<file path="src/rtl/cruise_speed_if.sv">
// Cruise-control bundle between the driver inputs, the speed counter and the control FSM.
// The FSM sits on the master side; the driver and counter sit on the slave side.
interface cruise_speed_if;
    logic       power;
    logic       set;
    logic       resume;
    logic       cancel;
    logic       brake;
    logic       accel;
    logic       decel;
    logic [2:0] speed_cnt;
    logic       cnt_enable;
    logic       cnt_mode;
    logic       cnt_clear;
    logic [2:0] target;
    logic [1:0] state;
    logic       engaged;

    modport master (
        input  power, set, resume, cancel, brake, accel, decel, speed_cnt,
        output cnt_enable, cnt_mode, cnt_clear, target, state, engaged
    );

    modport slave (
        output power, set, resume, cancel, brake, accel, decel, speed_cnt,
        input  cnt_enable, cnt_mode, cnt_clear, target, state, engaged
    );
endinterface

</file>
<file path="src/rtl/cruise_speed_fsm.sv">
// Cruise-control stage: turns driver inputs into up/down counter controls and
// steps the 3-bit speed counter toward a held target at one step per TICK_DIV cycles.
module cruise_speed_fsm #(
    parameter int unsigned TICK_DIV = 4
) (
    input  logic           clk,
    input  logic           clear_n,
    cruise_speed_if.master bus
);
    typedef enum logic [1:0] {
        S_OFF    = 2'b00,
        S_IDLE   = 2'b01,
        S_CRUISE = 2'b10,
        S_STBY   = 2'b11
    } state_t;

    state_t     st, st_nxt;
    logic [7:0] tick_cnt;
    logic       tick;
    logic [2:0] tgt, tgt_nxt;
    logic       want, dn, step;
    logic       en_d, mode_d, clr_d, eng_d;
    logic       en_q, mode_q, clr_q, eng_q;

    assign tick = (st != S_OFF) && (tick_cnt == 8'(TICK_DIV - 1));

    always_ff @(posedge clk or negedge clear_n) begin
        if (!clear_n) st <= S_OFF;
        else          st <= st_nxt;
    end

    // Brake and cancel outrank set/resume, so they also block engagement.
    always_comb begin
        st_nxt  = st;
        tgt_nxt = tgt;
        if (!bus.power) begin
            st_nxt  = S_OFF;
            tgt_nxt = '0;
        end else begin
            case (st)
                S_OFF: st_nxt = S_IDLE;
                S_IDLE, S_STBY: begin
                    if (!bus.brake && !bus.cancel) begin
                        if (bus.set) begin
                            st_nxt  = S_CRUISE;
                            tgt_nxt = bus.speed_cnt;
                        end else if (bus.resume && st == S_STBY) begin
                            st_nxt = S_CRUISE;
                        end
                    end
                end
                S_CRUISE: begin
                    if (bus.brake || bus.cancel) begin
                        st_nxt = S_STBY;
                    end else if (bus.set) begin
                        tgt_nxt = bus.speed_cnt;
                    end else if (tick && (bus.accel ^ bus.decel)) begin
                        if (bus.accel) tgt_nxt = (tgt == 3'd7) ? tgt : tgt + 3'd1;
                        else           tgt_nxt = (tgt == 3'd0) ? tgt : tgt - 3'd1;
                    end
                end
                default: ;
            endcase
        end
    end

    // A disengaging cruise cycle takes no step; the counter never wraps.
    always_comb begin
        want = 1'b0;
        dn   = 1'b0;
        case (st)
            S_IDLE, S_STBY: begin
                if (bus.brake) begin
                    want = 1'b1;
                    dn   = 1'b1;
                end else if (bus.accel ^ bus.decel) begin
                    want = 1'b1;
                    dn   = bus.decel;
                end
            end
            S_CRUISE: begin
                if (!bus.brake && !bus.cancel && bus.speed_cnt != tgt) begin
                    want = 1'b1;
                    dn   = bus.speed_cnt > tgt;
                end
            end
            default: ;
        endcase
        step   = tick && bus.power && want &&
                 (dn ? (bus.speed_cnt != 3'd0) : (bus.speed_cnt != 3'd7));
        en_d   = step;
        mode_d = step && dn;
        clr_d  = (st_nxt == S_OFF);
        eng_d  = (st_nxt == S_CRUISE);
    end

    always_ff @(posedge clk or negedge clear_n) begin
        if (!clear_n) begin
            tick_cnt <= '0;
            tgt      <= '0;
            en_q     <= 1'b0;
            mode_q   <= 1'b0;
            clr_q    <= 1'b1;
            eng_q    <= 1'b0;
        end else begin
            tick_cnt <= (st == S_OFF || tick) ? 8'd0 : tick_cnt + 8'd1;
            tgt      <= tgt_nxt;
            en_q     <= en_d;
            mode_q   <= mode_d;
            clr_q    <= clr_d;
            eng_q    <= eng_d;
        end
    end

    assign bus.cnt_enable = en_q;
    assign bus.cnt_mode   = mode_q;
    assign bus.cnt_clear  = clr_q;
    assign bus.target     = tgt;
    assign bus.state      = st;
    assign bus.engaged    = eng_q;
endmodule

</file>
<file path="src/flat_wrapper.sv">
// flat-port wrapper written by rule: the top's interface ports become plain ports
module cruise_speed_fsm_flat 
#(
    parameter int unsigned TICK_DIV = 4
)
  (clk, clear_n, bus_power, bus_set, bus_resume, bus_cancel, bus_brake, bus_accel, bus_decel, bus_speed_cnt, bus_cnt_enable, bus_cnt_mode, bus_cnt_clear, bus_target, bus_state, bus_engaged);
  cruise_speed_if bus_i ();
  input  logic clk;
  input  logic clear_n;
  input wire logic [$bits(bus_i.power)-1:0] bus_power;
  input wire logic [$bits(bus_i.set)-1:0] bus_set;
  input wire logic [$bits(bus_i.resume)-1:0] bus_resume;
  input wire logic [$bits(bus_i.cancel)-1:0] bus_cancel;
  input wire logic [$bits(bus_i.brake)-1:0] bus_brake;
  input wire logic [$bits(bus_i.accel)-1:0] bus_accel;
  input wire logic [$bits(bus_i.decel)-1:0] bus_decel;
  input wire logic [$bits(bus_i.speed_cnt)-1:0] bus_speed_cnt;
  output wire logic [$bits(bus_i.cnt_enable)-1:0] bus_cnt_enable;
  output wire logic [$bits(bus_i.cnt_mode)-1:0] bus_cnt_mode;
  output wire logic [$bits(bus_i.cnt_clear)-1:0] bus_cnt_clear;
  output wire logic [$bits(bus_i.target)-1:0] bus_target;
  output wire logic [$bits(bus_i.state)-1:0] bus_state;
  output wire logic [$bits(bus_i.engaged)-1:0] bus_engaged;
  assign bus_i.power = bus_power;
  assign bus_i.set = bus_set;
  assign bus_i.resume = bus_resume;
  assign bus_i.cancel = bus_cancel;
  assign bus_i.brake = bus_brake;
  assign bus_i.accel = bus_accel;
  assign bus_i.decel = bus_decel;
  assign bus_i.speed_cnt = bus_speed_cnt;
  assign bus_cnt_enable = bus_i.cnt_enable;
  assign bus_cnt_mode = bus_i.cnt_mode;
  assign bus_cnt_clear = bus_i.cnt_clear;
  assign bus_target = bus_i.target;
  assign bus_state = bus_i.state;
  assign bus_engaged = bus_i.engaged;
  cruise_speed_fsm #(.TICK_DIV(TICK_DIV)) u_core (.clk(clk), .clear_n(clear_n), .bus(bus_i));
endmodule
</file>
<file path="config.mk">
export PLATFORM = ihp-sg13g2
export DESIGN_NAME = cruise_speed_fsm_flat
export DESIGN_NICKNAME = d
export VERILOG_FILES = /design/src/rtl/cruise_speed_if.sv /design/src/rtl/cruise_speed_fsm.sv /design/src/flat_wrapper.sv
export SDC_FILE = /design/constraint.sdc
export NUM_CORES = 1
export LEC_CHECK = 0
export BUFFER_PORTS_ARGS = -buffer_cell sg13g2_buf_2
export CAP_MARGIN = 5
export CORE_AREA = 30 30 93 96
export CTS_CLUSTER_DIAMETER = 150
export DETAILED_ROUTE_END_ITERATION = 6
export DIE_AREA = 0 0 123 126
export GPL_TIMING_DRIVEN = 0
export HOLD_SLACK_MARGIN = 0.15
export MAX_ROUTING_LAYER = Metal4
export PLACE_DENSITY = 0.69
export SYNTH_ARGS = -nofsm -noshare
export SYNTH_HDL_FRONTEND = slang
export SYNTH_SLANG_ARGS = --single-unit
</file>
<file path="constraint.sdc">
create_clock -name clk -period 1.57 [get_ports clk]
set_input_delay 0.3925 -clock clk [delete_from_list [all_inputs] [get_ports clk]]
set_output_delay 0.3925 -clock clk [all_outputs]
set_load 0.02 [all_outputs]
</file>
==> After elaboration in Yosys (flattened, before gate mapping) <==
Index checks and enable logic that the tools add are counted.
{ "word_totals": {"inputBits": 12, "ff_bits": 17, "output_inout_bits": 9, "elab_cells": 73} }
{ "classes": {"addsub": 3, "n_mux": 26, "n_bitwise": 1, "n_reduce_logical": 20, "eq_ne": 15, "n_lt_le_gt_ge": 1} }
{ "op_table": {"columns": ["op", "count"], "rows": [
  ["$mux W3", 9],
  ["$mux W2", 5],
  ["$ne A5 B5 Y1 const B", 2],
  ["$logic_and A1 B1 Y1", 9],
  ["$ne A3 B3 Y1 const B", 3],
  ["$add A8 B1 Y8 const B", 1],
  ["$eq A8 B2 Y1 const B", 1],
  ["$mux W8", 1],
  ["$mux W1", 7],
  ["$reduce_and A7 Y1", 1],
  ["$eq A2 B2 Y1 const B", 3],
  ["$pmux W2 S3", 1],
  ["$pmux W3 S2", 1],
  ["$logic_not A2 Y1", 2],
  ["$ne A4 B3 Y1 const B", 1],
  ["$pmux W1 S2", 2],
  ["$add A3 B1 Y3 const B", 1],
  ["$eq A3 B3 Y1 const B", 1],
  ["$gt A3 B3 Y1", 1],
  ["$logic_not A3 Y1", 1],
  ["$ne A3 B1 Y1 const B", 1],
  ["$ne A3 B2 Y1 const B", 1],
  ["$ne A3 B3 Y1", 1],
  ["$reduce_bool A3 Y1", 1],
  ["other kinds (7)", 9]
]} }

==> Logic depth before layout (Yosys ltp) <==
Gate-level depths: netlist of run 1.
{ "logic_depth": {"word_depth": 8, "mapped_depth": 6, "mapped_depth_nobuf": 5} }

==> Worst setup path before layout of run 1 <==
Ideal clock, no wire load.
{ "synth_path": {"path_type": "input to register", "startpoint": "input bus_accel", "endpoint": "register u_core.tgt[2], in the netlist u_core.bus.target[2]", "arrival_ps": 1097, "required_ps": 1452, "path_stages": 5, "slack_ps": 356, "n_path_buf": 1, "setup_time_ps": 118, "cell_sequence": "buf_4 > nand3b_1 > a221oi_1 > a21o_1 > and3_1"} }
{ "synth_via": {"elab_chain_len": 6, "elab_cells_between_ends": 12, "cone_classes": "eq/ne (3); mux (6); bitwise (1); reduce/logical (2)"} }
{ "synth_lines": {"columns": ["element", "line", "source"], "rows": [
  ["start: declaration", "flat_wrapper.sv:15", "input wire logic [$bits(bus_i.accel)-1:0] bus_accel;"],
  ["$mux W3", "cruise_speed_fsm.sv:58", "if (bus.accel) tgt_nxt = (tgt == 3'd7) ? tgt : tgt + 3'd1;"],
  ["$mux W3", "cruise_speed_fsm.sv:57", "end else if (tick && (bus.accel ^ bus.decel)) begin"],
  ["$mux W3", "cruise_speed_fsm.sv:55", "end else if (bus.set) begin"],
  ["$mux W3", "cruise_speed_fsm.sv:53", "if (bus.brake || bus.cancel) begin"],
  ["$pmux W3 S2", "cruise_speed_fsm.sv:40", "case (st)"],
  ["$mux W3", "cruise_speed_fsm.sv:36", "if (!bus.power) begin"],
  ["end signal: assignment", "cruise_speed_fsm.sv:107", "tgt <= tgt_nxt;"],
  ["end: declaration", "cruise_speed_fsm.sv:20", "logic [2:0] tgt, tgt_nxt;"]
]} }
Several ways; a longest one is shown, not always the timed one. The select of a mux whose other input is x is not followed.
A chain may end at the register's enable or synchronous reset.

==> Final worst setup path of run 1 <==
{ "layout_path": {"startpoint": "register u_core.tgt[0], in the netlist u_core.bus.target[0]", "endpoint": "register u_core.tgt[2], in the netlist u_core.bus.target[2]"} }
{ "layout_via": {"elab_chain_len": 8, "elab_cells_between_ends": 15, "cone_classes": "add/sub (2); eq/ne (3); mux (8); reduce/logical (2)"} }
{ "layout_lines": {"columns": ["element", "line"], "rows": [
  ["$sub A3 B1 Y3 / $add A3 B1 Y3 (equally long branches)", "cruise_speed_fsm.sv:59, cruise_speed_fsm.sv:58"],
  ["$mux W3, on equally long branches", "cruise_speed_fsm.sv:59, cruise_speed_fsm.sv:58"],
  ["$mux W3", "cruise_speed_fsm.sv:58"],
  ["$mux W3", "cruise_speed_fsm.sv:57"],
  ["$mux W3", "cruise_speed_fsm.sv:55"],
  ["$mux W3", "cruise_speed_fsm.sv:53"],
  ["$pmux W3 S2", "cruise_speed_fsm.sv:40"],
  ["$mux W3", "cruise_speed_fsm.sv:36"]
]} }
Several ways; a longest one is shown, not always the timed one. The select of a mux whose other input is x is not followed.

==> out/results.txt, run 1 <==
The run finished with clean final reports. The type of origin of the critical path was a flop. TritonCTS built the clock tree. The signal on the critical path passes through buf_8, buf_1, nand3_1, nand3b_1, a221oi_1, a21o_1, and3_1. Timing would allow up to 722 MHz. The initial detailed-routing violation count is 45, and the cell area after synthesis is 1880 um2. Summed over all cells, the static leakage comes to 0.125 uW.

After clock tree synthesis, the clock-pin slew on the worst setup and hold paths is 60 ps. Setup repair after global routing left no endpoint under its margin. The flip-flop and latch count after synthesis is 17, and the number of violations of the max-capacitance limit is 0. The setup path with the least slack is of type reg -> reg. The tightest slew margin relative to the limit was 0.840.

The length of routed wiring on Metal2 was 2080 um; the via-per-instance ratio was 5.81. The run gives 0 ps as the aggregate negative setup slack. Total power for the finished layout comes to 874 uW. The tools report the depth of the CTS H-tree as 2.

Leaving out fill and tap cells, the most frequent cell in the layout is buf_2. At the pin with the least slew margin, the transition time is 401 ps. After the last flow step, the layout net total stands at 160. The die covers 15,500 um2. The worst path needs 1390 ps of the cycle, external delays included.

The global placement routability congestion was 0.597. The period utilization came out at 0.883. From synthesis to final layout, the design area changed by 14.0%. The logs give 0 for the number of antenna violations at the first check in global routing and 1650 ps for the required time reported for the critical path endpoint.

The number of different library cells in the post-synthesis netlist is 27. After detailed routing, the average wire length per cell comes to 24.1 um. Row generation in the floorplan step produced 17 rows. The die is 123 um wide.

The initial cell density of the core was 0.468. The tools report the nature of the critical path endpoint as a flop. The library cells used most frequently in the layout, excluding fill and tap cells, are buf_2, dfrbpq_1, nor2_1, inv_1. The power density over the cells was 408 nW/um2.

The first global-routing pass estimated 5670 um of wire. The path class of the tightest hold or removal check is reg -> reg. In this run the clock root is driven by a buf_2. The max-fanout violation count was 0. After synthesis, the cell types taking the most area are dfrbpq_1, nor2_1, xnor2_1. At the later pin of the worst-skew pair, clock insertion delay measures 190 ps. The final count of negative-setup-slack endpoints is 0. The fraction of the yosys area taken by sequential cells is 0.444. For this run, the slowest stage of the critical path takes 360 ps. Critical-path cell with the highest stage delay: a221oi_1.

The most used flip-flop cell after synthesis is dfrbpq_1. The number of gates resized after CTS was 0. The post-CTS setup-driven buffer insertion count came out at 0. The core region is 4010 um2. Summing all multi-input logic gate instances after layout gives 949 um2.

Once detail routing completed, the nets flagged for antenna violations numbered 0. For the detailed placement HPWL, the log shows 2810 um. The family with the most delay on the worst path was compound AO/OA/AOI/OAI gates. The tools report the net count after synthesis as 130. The number of iterations in the first detailed-routing pass is 4, and the number of fillers in the final layout is 232. The area share of the largest cell type after synthesis is 0.444, and the vertical die dimension is 126 um. The tools report the final wirelength as 3590 um. The maximum root-to-sink buffer count came out at 2. Registers take 833 um2. The worst path arrival time was 1470 ps; the total DRC errors in the routed layout was 0. Buffers inserted to repair hold after CTS numbered 0. The Yosys warning count came out at 1. The total count of hold-check failures in the final report is 0. The number of buffers and inverters on the critical path is 2. The count of port buffers added during placement is 19.

A synthesized cell averages 15.9 um2. Clock tree synthesis inserted a total of 5 buffers. Metal4 wire length: 76 um. The residual overflow from global routing is 0, and the critical-path maximum fanout is 8.

For this design, the sink count on the clock tree is 17. The worst ir drop on vdd is 0.00203 V, and the max-slew violation total from the final report is 0. Number of antenna diodes: 0.

The flow inserted 0 tap cells. The Metal3 wire length came out at 1430 um. The share of cells above drive strength 1 is 0.195. Entering global routing, the biggest net connects 9 pins. The biggest area contributor in the post-synthesis netlist is dfrbpq_1.

Between clock sinks in the finished design, the worst skew comes to 8.45 ps. Detailed routing inserted a total of 865 vias. 21 I/O pins were placed. The run gives 904 as the number of global-route vias before repair. The synthesized netlist cell count was 118. The global router's overall resource usage came out at 0.0460.
-- report_power, final --
part	internal, uW	total [uW]	switching, uW
clock	68.9	168	99.5
sequential	601	612	10.7
combinational	44.2	93.6	49.3
-- worst paths after layout --
kind	endpoint	depth (start not counted)	startpoint	slack, ps
max in group asynchronous	u_core.tick_cnt[0]	3	clear_n	650
worst max-delay path	u_core.bus.target[2]	7	u_core.bus.target[0]	180
min in group asynchronous	u_core.tick_cnt[7]	1	clear_n	380
worst min-delay path	u_core.tick_cnt[0]	1	u_core.tick_cnt[0]	320
worst min register to register	u_core.tick_cnt[0]	1	u_core.tick_cnt[0]	320
worst max register to register	u_core.bus.target[2]	7	u_core.bus.target[0]	180
-- synth_stat cells (5+ instances only) --
cell	n
xor2_1	6
o21ai_1	5
inv_1	6
dfrbpq_1	17
nor2_1	14
nand2_1	7
nor2b_1	8
xnor2_1	6
nor3_1	8
-- kinds of logic (layout without fill, tap and decap cells) --
family	after synthesis	count (layout)	synth area share
simple gates	64	64	0.316
flops	17	17	0.444
compound gates	15	15	0.0870
xor+xnor	12	12	0.0928
buf+inv	9	40	0.0503
mux	1	1	0.00967
-- routing by layer --
metal   track usage  share of wire  vias up
Metal1            -              -      476
Metal2       0.0881           0.58      373
Metal5            -              0        -
Metal3       0.0489           0.40       16
Metal4            0          0.021        0
-- registers in the layout, indices dropped and copies added (netlist names) --
signal and count:
u_core.bus.engaged 1, u_core.bus.cnt_mode 1, u_core.bus.target 3, u_core.bus.cnt_enable 1
u_core.bus.state 2, u_core.bus.cnt_clear 1, u_core.tick_cnt 8
-- metrics by stage --
step           worst slack, ps  hold WS (ps)  cells  instance area [um2]  utilization
2_1_floorplan              356           267    118                 1880            -
3_3_place_gp               222           284    137                 2050        0.511
3_5_place_dp               176           291    141                 2080        0.518
4_1_cts                    188           329    149                 2140        0.533
5_1_grt                   74.8           319    149                 2140        0.533
6_report                   184           317    149                 2140        0.533
-- area by class of cell --
class,instances,share of cell area
multi-input cells,92,0.444
clock buffers,5,0.0212
repair buffers,23,0.0941
plain buffers,3,0.0288
inverters,6,0.0153
flip-flops and latches,17,0.389
clock inverters,3,0.00763
No activity file was read; power rests on OpenSTA's default activity.
==> inputs of run 2 (changes only) <==
Settings changed: MAX_ROUTING_LAYER Metal4 to not set.
==> run 2 against run 1 <==
Clock power barely moved. Clock skew hardly changed. Die area stayed put. Clock-buffer cell count stayed put. First-iteration DRC count fell by 6.7%. Final cell count did not move. Non-clock buffer count is the same. Hold slack improved by 2.6 ps. Highest routed layer unchanged. Sequential share of layout area unchanged. Sequential power about the same. Setup slack got worse by 19 ps. Critical path type unchanged.
==> out/results.txt, run 2 (same netlist as run 1, synthesis figures left out) <==
The initial cell density of the core was 0.468 (unchanged). The critical-path maximum fanout came out at 8 (unchanged). Worst ir drop on vdd: 0.00205 V (was 0.00203 V).

The required time reported for the critical path endpoint was 1660 ps (was 1650 ps). Number of iterations in the first detailed-routing pass: 4 (unchanged). The multi-input gate area in the final layout came out at 949 um2 (unchanged). The number of violations of the max-capacitance limit was 0 (unchanged); the sequential power share was 0.698 (was 0.700). The tightest slew margin relative to the limit is 0.839 (was 0.840), and the post-route minimum period is 1400 ps (was 1390 ps). Pin slew with the least headroom to its limit: 405 ps (was 401 ps). The tools report the floorplan core area as 4010 um2 (unchanged).

Power density over the cells: 409 nW/um2 (was 408 nW/um2). For the cell internal power dissipation, the log shows 714 uW (about the same). The final count of negative-setup-slack endpoints is 0 (unchanged), and the maximum achievable frequency is 712 MHz (was 722 MHz). The count of hold buffers inserted by post-cts repair was 0 (unchanged); the switching power as a share of total power was 0.185 (was 0.183). The utilization of the core after routing was 0.533 (unchanged); the average wire per cell in the routed design was 24.1 um (about the same). Clock-pin slew of the registers on the worst-case setup and hold paths: 60 ps (about the same). The run gives 200 ps (was 190 ps) as the clock network latency to the later pin of the worst-skew pair.

The vertical die dimension works out to 126 um (unchanged). The count of boundary I/O pins is 21 (unchanged). Global router's overall resource usage: 0.0330 (was 0.0460). The logs give 0 (unchanged) for the number of well-tap cells placed and 0 (unchanged) for the max-slew violation total from the final report. For the area of all placed cells without fillers, the log shows 2140 um2 (unchanged).

The total DRC errors in the routed layout is 0 (unchanged). Final wirelength: 3590 um (about the same). The total via count after detailed routing is 885 (was 865), and the share of cells above drive strength 1 is 0.195 (unchanged). The number of nets in the layout was 160 (unchanged); the floorplan row count was 17 (unchanged).

Total count of hold-check failures in the final report: 0 (unchanged). Setup repair after global routing left no endpoint under its margin. The number of clock sinks is 17 (unchanged), and the instance count after placement with tap cells included is 141 (unchanged).

The tools report the residual overflow from global routing as 0 (unchanged). First-pass GRT wire length: 5660 um (was 5670 um). The leakage power summed over all cells was 0.125 uW (unchanged).

The tools report the clock network power share as 0.195 (was 0.193). The number of global-route vias before repair is 901 (was 904). Detailed placement HPWL: 2810 um (unchanged). The count of cells resized by post-cts repair came out at 0 (unchanged).

The number of antenna violations at the first check in global routing is 0 (unchanged), and the die area is 15,500 um2 (unchanged). Register cell area after layout: 833 um2 (unchanged). The worst path arrival time was 1500 ps (was 1470 ps).

The via-per-instance ratio was 5.94 (was 5.81); the depth of the CTS H-tree was 2 (unchanged). The combinational share of power came out at 0.107 (about the same). Most common cell after layout, fill and taps aside: buf_2 (unchanged).

The logs give 0 (unchanged) for the max-fanout violation count and 42 (was 45) for the initial detailed-routing violation count. The count of port buffers added during placement is 19 (unchanged). Highest-count cells in the layout ignoring fill and taps: buf_2, dfrbpq_1, nor2_1, inv_1 (unchanged).

The width of the die was 123 um (unchanged). The maximum root-to-sink buffer count was 2 (unchanged). The largest net degree at the start of global routing is 9 (unchanged), and the signed area change from the synthesized netlist to the final layout is 14.0% (unchanged). The tools report the setup clock skew after layout as 8.44 ps (was 8.45 ps). The path category of the worst min-delay check was reg -> reg (unchanged). The type of the setup path with the least slack was reg -> reg (unchanged).

The count of placed standard cells in the final layout, fillers left out is 149 (unchanged), and the post-CTS setup-driven buffer insertion count is 0 (unchanged). The tools report the nature of the critical path endpoint as a flop (unchanged). The tools report the global placement routability congestion as 0.485 (was 0.597). The type of origin of the critical path was a flop (unchanged).

The run finished with clean final reports. The tools report the root buffer cell as buf_2 (unchanged). The switching power summed over all nets was 162 uW (was 159 uW); the period utilization was 0.895 (was 0.883).

The aggregate negative setup slack is 0 ps (unchanged), and the flip-flop count of the largest register, all copies and words added is 8 (unchanged). The largest register by flop count was u_core.tick_cnt (unchanged). For the post-detailed-route count of antenna-violating nets, the log shows 0 (unchanged). For the total placed instance area, the log shows 2080 um2 (unchanged). The total CTS buffers is 5 (unchanged). The run gives 232 (unchanged) as the number of fillers in the final layout. The tools report the number of antenna diodes as 0 (unchanged). TritonCTS built the clock tree.
run 2: power by group through the flow:
stage | clock, uW | sequential [uW] | combinational [uW]
final | 170 | 612 | 93.8
after global routing | 193 | 612 | 104
after CTS | 176 | 611 | 94.6
after detailed placement | 0 | 621 | 93.6
after global placement | 0 | 621 | 89.7
after floorplan | 0 | 622 | 55.2
run 2: per-stage QoR:
stage | setup slack (ps) | total power, uW | hold WS (ps)
after floorplan | 356 | 677 | 267
after global placement | 222 | 710 | 284
after detailed placement | 176 | 715 | 291
after CTS | 188 | 882 | 329
after global routing | 74.4 | 908 | 319
final | 165 | 876 | 320
run 2: worst max-delay path: stages, from the launching register on:
cell      delay (ps)
dfrbpq_1         200
buf_8             80
buf_1            150
nand3_1           70
nand3b_1         100
a221oi_1         360
nand4_1          210
and3_1           130
run 2: area by class of cell:
| cell class | instances | share of cell area |
|---|---|---|
| clock inverters | 3 | 0.00763 |
| inverters | 6 | 0.0153 |
| flip-flops and latches | 17 | 0.389 |
| clock buffers | 5 | 0.0212 |
| plain buffers | 3 | 0.0288 |
| multi-input cells | 92 | 0.444 |
| repair buffers | 23 | 0.0941 |
run 2: layer usage:
layer / vias to the layer above / wire (um) / GRT usage
Metal1: 476 / - / -
Metal2: 391 / 2090 / 0.0881
Metal3: 18 / 1440 / 0.0489
Metal4: 0 / 49 / 0
Metal5: - / 0 / 0
run 2: final timing paths:
path                                           start                   end  slack, ps  cells past startpoint
worst max-delay path            u_core.bus.target[0]  u_core.bus.target[2]        170                      7
worst max register to register  u_core.bus.target[0]  u_core.bus.target[2]        170                      7
min in group asynchronous                    clear_n    u_core.tick_cnt[7]        370                      1
max in group asynchronous                    clear_n    u_core.tick_cnt[0]        650                      3
worst min-delay path              u_core.tick_cnt[0]    u_core.tick_cnt[0]        320                      1
worst min register to register    u_core.tick_cnt[0]    u_core.tick_cnt[0]        320                      1
==> inputs of run 3 (changes only) <==
Settings changed: ABC_AREA set to 1, SKIP_LAST_GASP set to 1.
==> run 3 against run 2 <==
Routed wire length is 2.1% lower. Clock skew is 1.8 ps higher. Non-clock buffer count is 3 lower. Sequential share of layout area hardly changed. Critical path depth is 5 lower. Largest cell class unchanged. Highest routed layer unchanged.
==> out/results.txt, run 3 <==
The max-slew violation total from the final report is 0 (unchanged), and the number of global-route vias before repair is 936 (was 901). The floorplan core area is 4010 um2 (unchanged). The synthesized netlist cell count is 139 (was 118).

The type of the setup path with the least slack is reg -> out (was reg -> reg). The max-fanout violation count was 0 (unchanged); the final count of negative-setup-slack endpoints was 0 (unchanged). The maximum achievable frequency was 909 MHz (was 712 MHz).

The largest register by flop count is u_core.tick_cnt (unchanged). The flow ran to the end, and the final reports show no timing, DRC or antenna violations. The setup clock skew after layout was 10.2 ps (was 8.44 ps). The type of origin of the critical path is a flop (unchanged).

The worst path arrival time is 710 ps (was 1500 ps). The critical-path cell with the highest stage delay is dfrbpq_1 (was a221oi_1). The tools report the cell area after synthesis as 1870 um2 (was 1880 um2). The Metal3 track utilization from global routing was 0.0518 (was 0.0489). The fraction of the yosys area taken by sequential cells was 0.445 (was 0.444); the number of antenna diodes was 0 (unchanged). The tools report the total CTS buffers as 5 (unchanged). The share of cells above drive strength 1 works out to 0.300 (was 0.195). For the global router's overall resource usage, the log shows 0.0319 (was 0.0330). For the worst ir drop on vdd, the log shows 0.00308 V (was 0.00205 V).

The most common cell after layout, fill and taps aside was buf_2 (unchanged). The synthesized area divided by synthesized cell count is 13.5 um2 (was 15.9 um2). The critical-path maximum fanout is 8 (unchanged). The most heavily used metal layer in global routing was Metal2 (unchanged). The tools report the number of iterations in the first detailed-routing pass as 4 (unchanged).

The area share of the largest cell type after synthesis is 0.445 (was 0.444), and the average wire per cell in the routed design is 20.7 um (was 24.1 um). The tools report the number of violations of the max-capacitance limit as 0 (unchanged). Highest-count cells in the layout ignoring fill and taps: buf_2, nand2_1, nor2_1, inv_1, dfrbpq_1 (was buf_2, dfrbpq_1, nor2_1, inv_1). The period utilization is 0.701 (was 0.895), and the maximum root-to-sink buffer count is 2 (unchanged).

The width of the die was 123 um (unchanged). Number of well-tap cells placed: 0 (unchanged). Number of nets in the layout: 181 (was 160). The final wirelength is 3510 um (was 3590 um). The Yosys warning count was 1 (unchanged); the leakage power summed over all cells was 0.123 uW (was 0.125 uW). The post-detailed-route count of antenna-violating nets is 0 (unchanged).

The number of different library cells in the post-synthesis netlist is 20 (was 27), and the depth of the CTS H-tree is 2 (unchanged). Most common library cells after synthesis: nand2_1, nor2_1, dfrbpq_1, inv_1 (was dfrbpq_1, nor2_1, nor2b_1, nor3_1, nand2_1). The tools report the aggregate negative setup slack as 0 ps (unchanged). The root buffer cell is buf_2 (unchanged).

Metal2 routing resource usage after global routing: 0.0792 (was 0.0881). The tools report the number of antenna violations at the first check in global routing as 0 (unchanged). The run gives 350 ps (was 176 ps) as the pre-CTS setup slack. The number of clock sinks was 17 (unchanged).

The run gives 0 (unchanged) as the count of hold buffers inserted by post-cts repair. For the tightest slew margin relative to the limit, the log shows 0.908 (was 0.839). The via-per-instance ratio works out to 5.53 (was 5.94).

Most area-consuming cells after synthesis: dfrbpq_1, nand2_1, nor2_1 (was dfrbpq_1, nor2_1, xnor2_1). The flip-flop count of the largest register, all copies and words added is 8 (unchanged). The count of port buffers added during placement works out to 20 (was 19). The logs give 1180 ps (was 1660 ps) for the required time reported for the critical path endpoint and 151 (was 130) for the net count after synthesis.

For the floorplan row count, the log shows 17 (unchanged). The tools report the nature of the critical path endpoint as an output pin (was a flop). The total via count after detailed routing was 940 (was 885).

The count of cells resized by post-cts repair is 0 (unchanged), and the clock network latency to the later pin of the worst-skew pair is 190 ps (was 200 ps). The pin slew with the least headroom to its limit is 230 ps (was 405 ps). Critical path, cell by cell: buf_1, buf_2 (was buf_8, buf_1, nand3_1, nand3b_1, a221oi_1, nand4_1, and3_1). Clock-pin slew of the registers on the worst-case setup and hold paths: 60 ps (about the same). Total DRC errors in the routed layout: 0 (unchanged).

The detailed placement HPWL is 2960 um (was 2810 um). The run gives 0 (unchanged) as the global-route Metal4 utilization. The count of boundary I/O pins was 21 (unchanged); the residual overflow from global routing was 0 (unchanged). Setup repair after global routing left no endpoint under its margin.

The flip-flop and latch count after synthesis works out to 17 (unchanged). The most common cell in the synthesized netlist is nand2_1 (was dfrbpq_1). The die area is 15,500 um2 (unchanged), and the initial cell density of the core is 0.467 (was 0.468).

Cell type with the largest total area after synthesis: dfrbpq_1 (unchanged). The vertical die dimension is 126 um (unchanged), and the setup slack of the critical path after layout is 469 ps (was 165 ps). The logs give 5500 um (was 5660 um) for the first-pass GRT wire length and 9 (unchanged) for the largest net degree at the start of global routing.

Initial detailed-routing violation count: 41 (was 42). The post-CTS setup-driven buffer insertion count was 0 (unchanged); the power density over the cells was 404 nW/um2 (was 409 nW/um2). TritonCTS built the clock tree. The main flop type after synthesis was dfrbpq_1 (unchanged). The highest cell delay on the worst timing path is 190 ps (was 360 ps). The post-route minimum period is 1100 ps (was 1400 ps), and the signed area change from the synthesized netlist to the final layout is 14.1% (was 14.0%). The global placement routability congestion was 0.492 (was 0.485). The total count of hold-check failures in the final report is 0 (unchanged). The path category of the worst min-delay check is reg -> reg (unchanged).
## run 3: cell count changes after synthesis, moves of 7 or more
cell | previous run | this run
nor2_1 | 14 | 21
nand2_1 | 7 | 22
inv_1 | 6 | 15
nand2_2 | 0 | 9
## run 3: per-stage QoR
stage | power, uW | util | hold slack [ps] | cell area, um2 | cells
2_1_floorplan | 670 | - | 259 | 1870 | 139
3_3_place_gp | 702 | 0.512 | 271 | 2050 | 159
3_5_place_dp | 707 | 0.518 | 275 | 2080 | 162
4_1_cts | 868 | 0.533 | 292 | 2140 | 170
5_1_grt | 896 | 0.533 | 317 | 2140 | 170
6_report | 864 | 0.533 | 291 | 2140 | 170
## run 3: final timing paths
path	startpoint	to	slack (ps)	cells past startpoint
hold / removal	u_core.tick_cnt[0]	u_core.tick_cnt[0]	290	1
setup / recovery	u_core.bus.target[0]	bus_target[0]	470	2
hold reg to reg	u_core.tick_cnt[0]	u_core.tick_cnt[0]	290	1
max in group asynchronous	clear_n	u_core.tick_cnt[5]	600	3
min in group asynchronous	clear_n	u_core.tick_cnt[7]	390	1
setup reg to reg	u_core.bus.target[0]	u_core.bus.cnt_mode	510	10
## run 3: layout make-up
cell class	instances	area, um2
clock buffer	5	45.4
multi-input combinational	104	933
inverter	18	107
clock inverter	3	16.3
sequential	17	833
fill	249	1870
timing repair buffer	23	203
## run 3: cell families after synthesis
kind of cell / count (synthesis) / synth area share
and+or+nand+nor: 94 / 0.450
buffers and inverters: 18 / 0.0572
DFF: 17 / 0.445
AOI/OAI and AO/OA: 10 / 0.0484
## run 3: metal layers
metal / part of all wire / wire length [um] / vias up
Metal1: - / - / 513
Metal3: 0.43 / 1520 / 18
Metal2: 0.55 / 1920 / 409
Metal5: 0 / 0 / -
Metal4: 0.020 / 70 / 0
## run 3: report_power, final
part	switching [uW]	internal, uW	total (uW)
Sequential	9.29	600	610
Combinational	51.1	35.8	87.0
Clock	98.3	69.0	167
Total	159	705	864
## run 3: critical path, delay by kind of cell (launching register included)
| family | cells | cell delay (ps) |
|---|---|---|
| buffers and inverters | 2 | 320 |
| DFF | 1 | 190 |
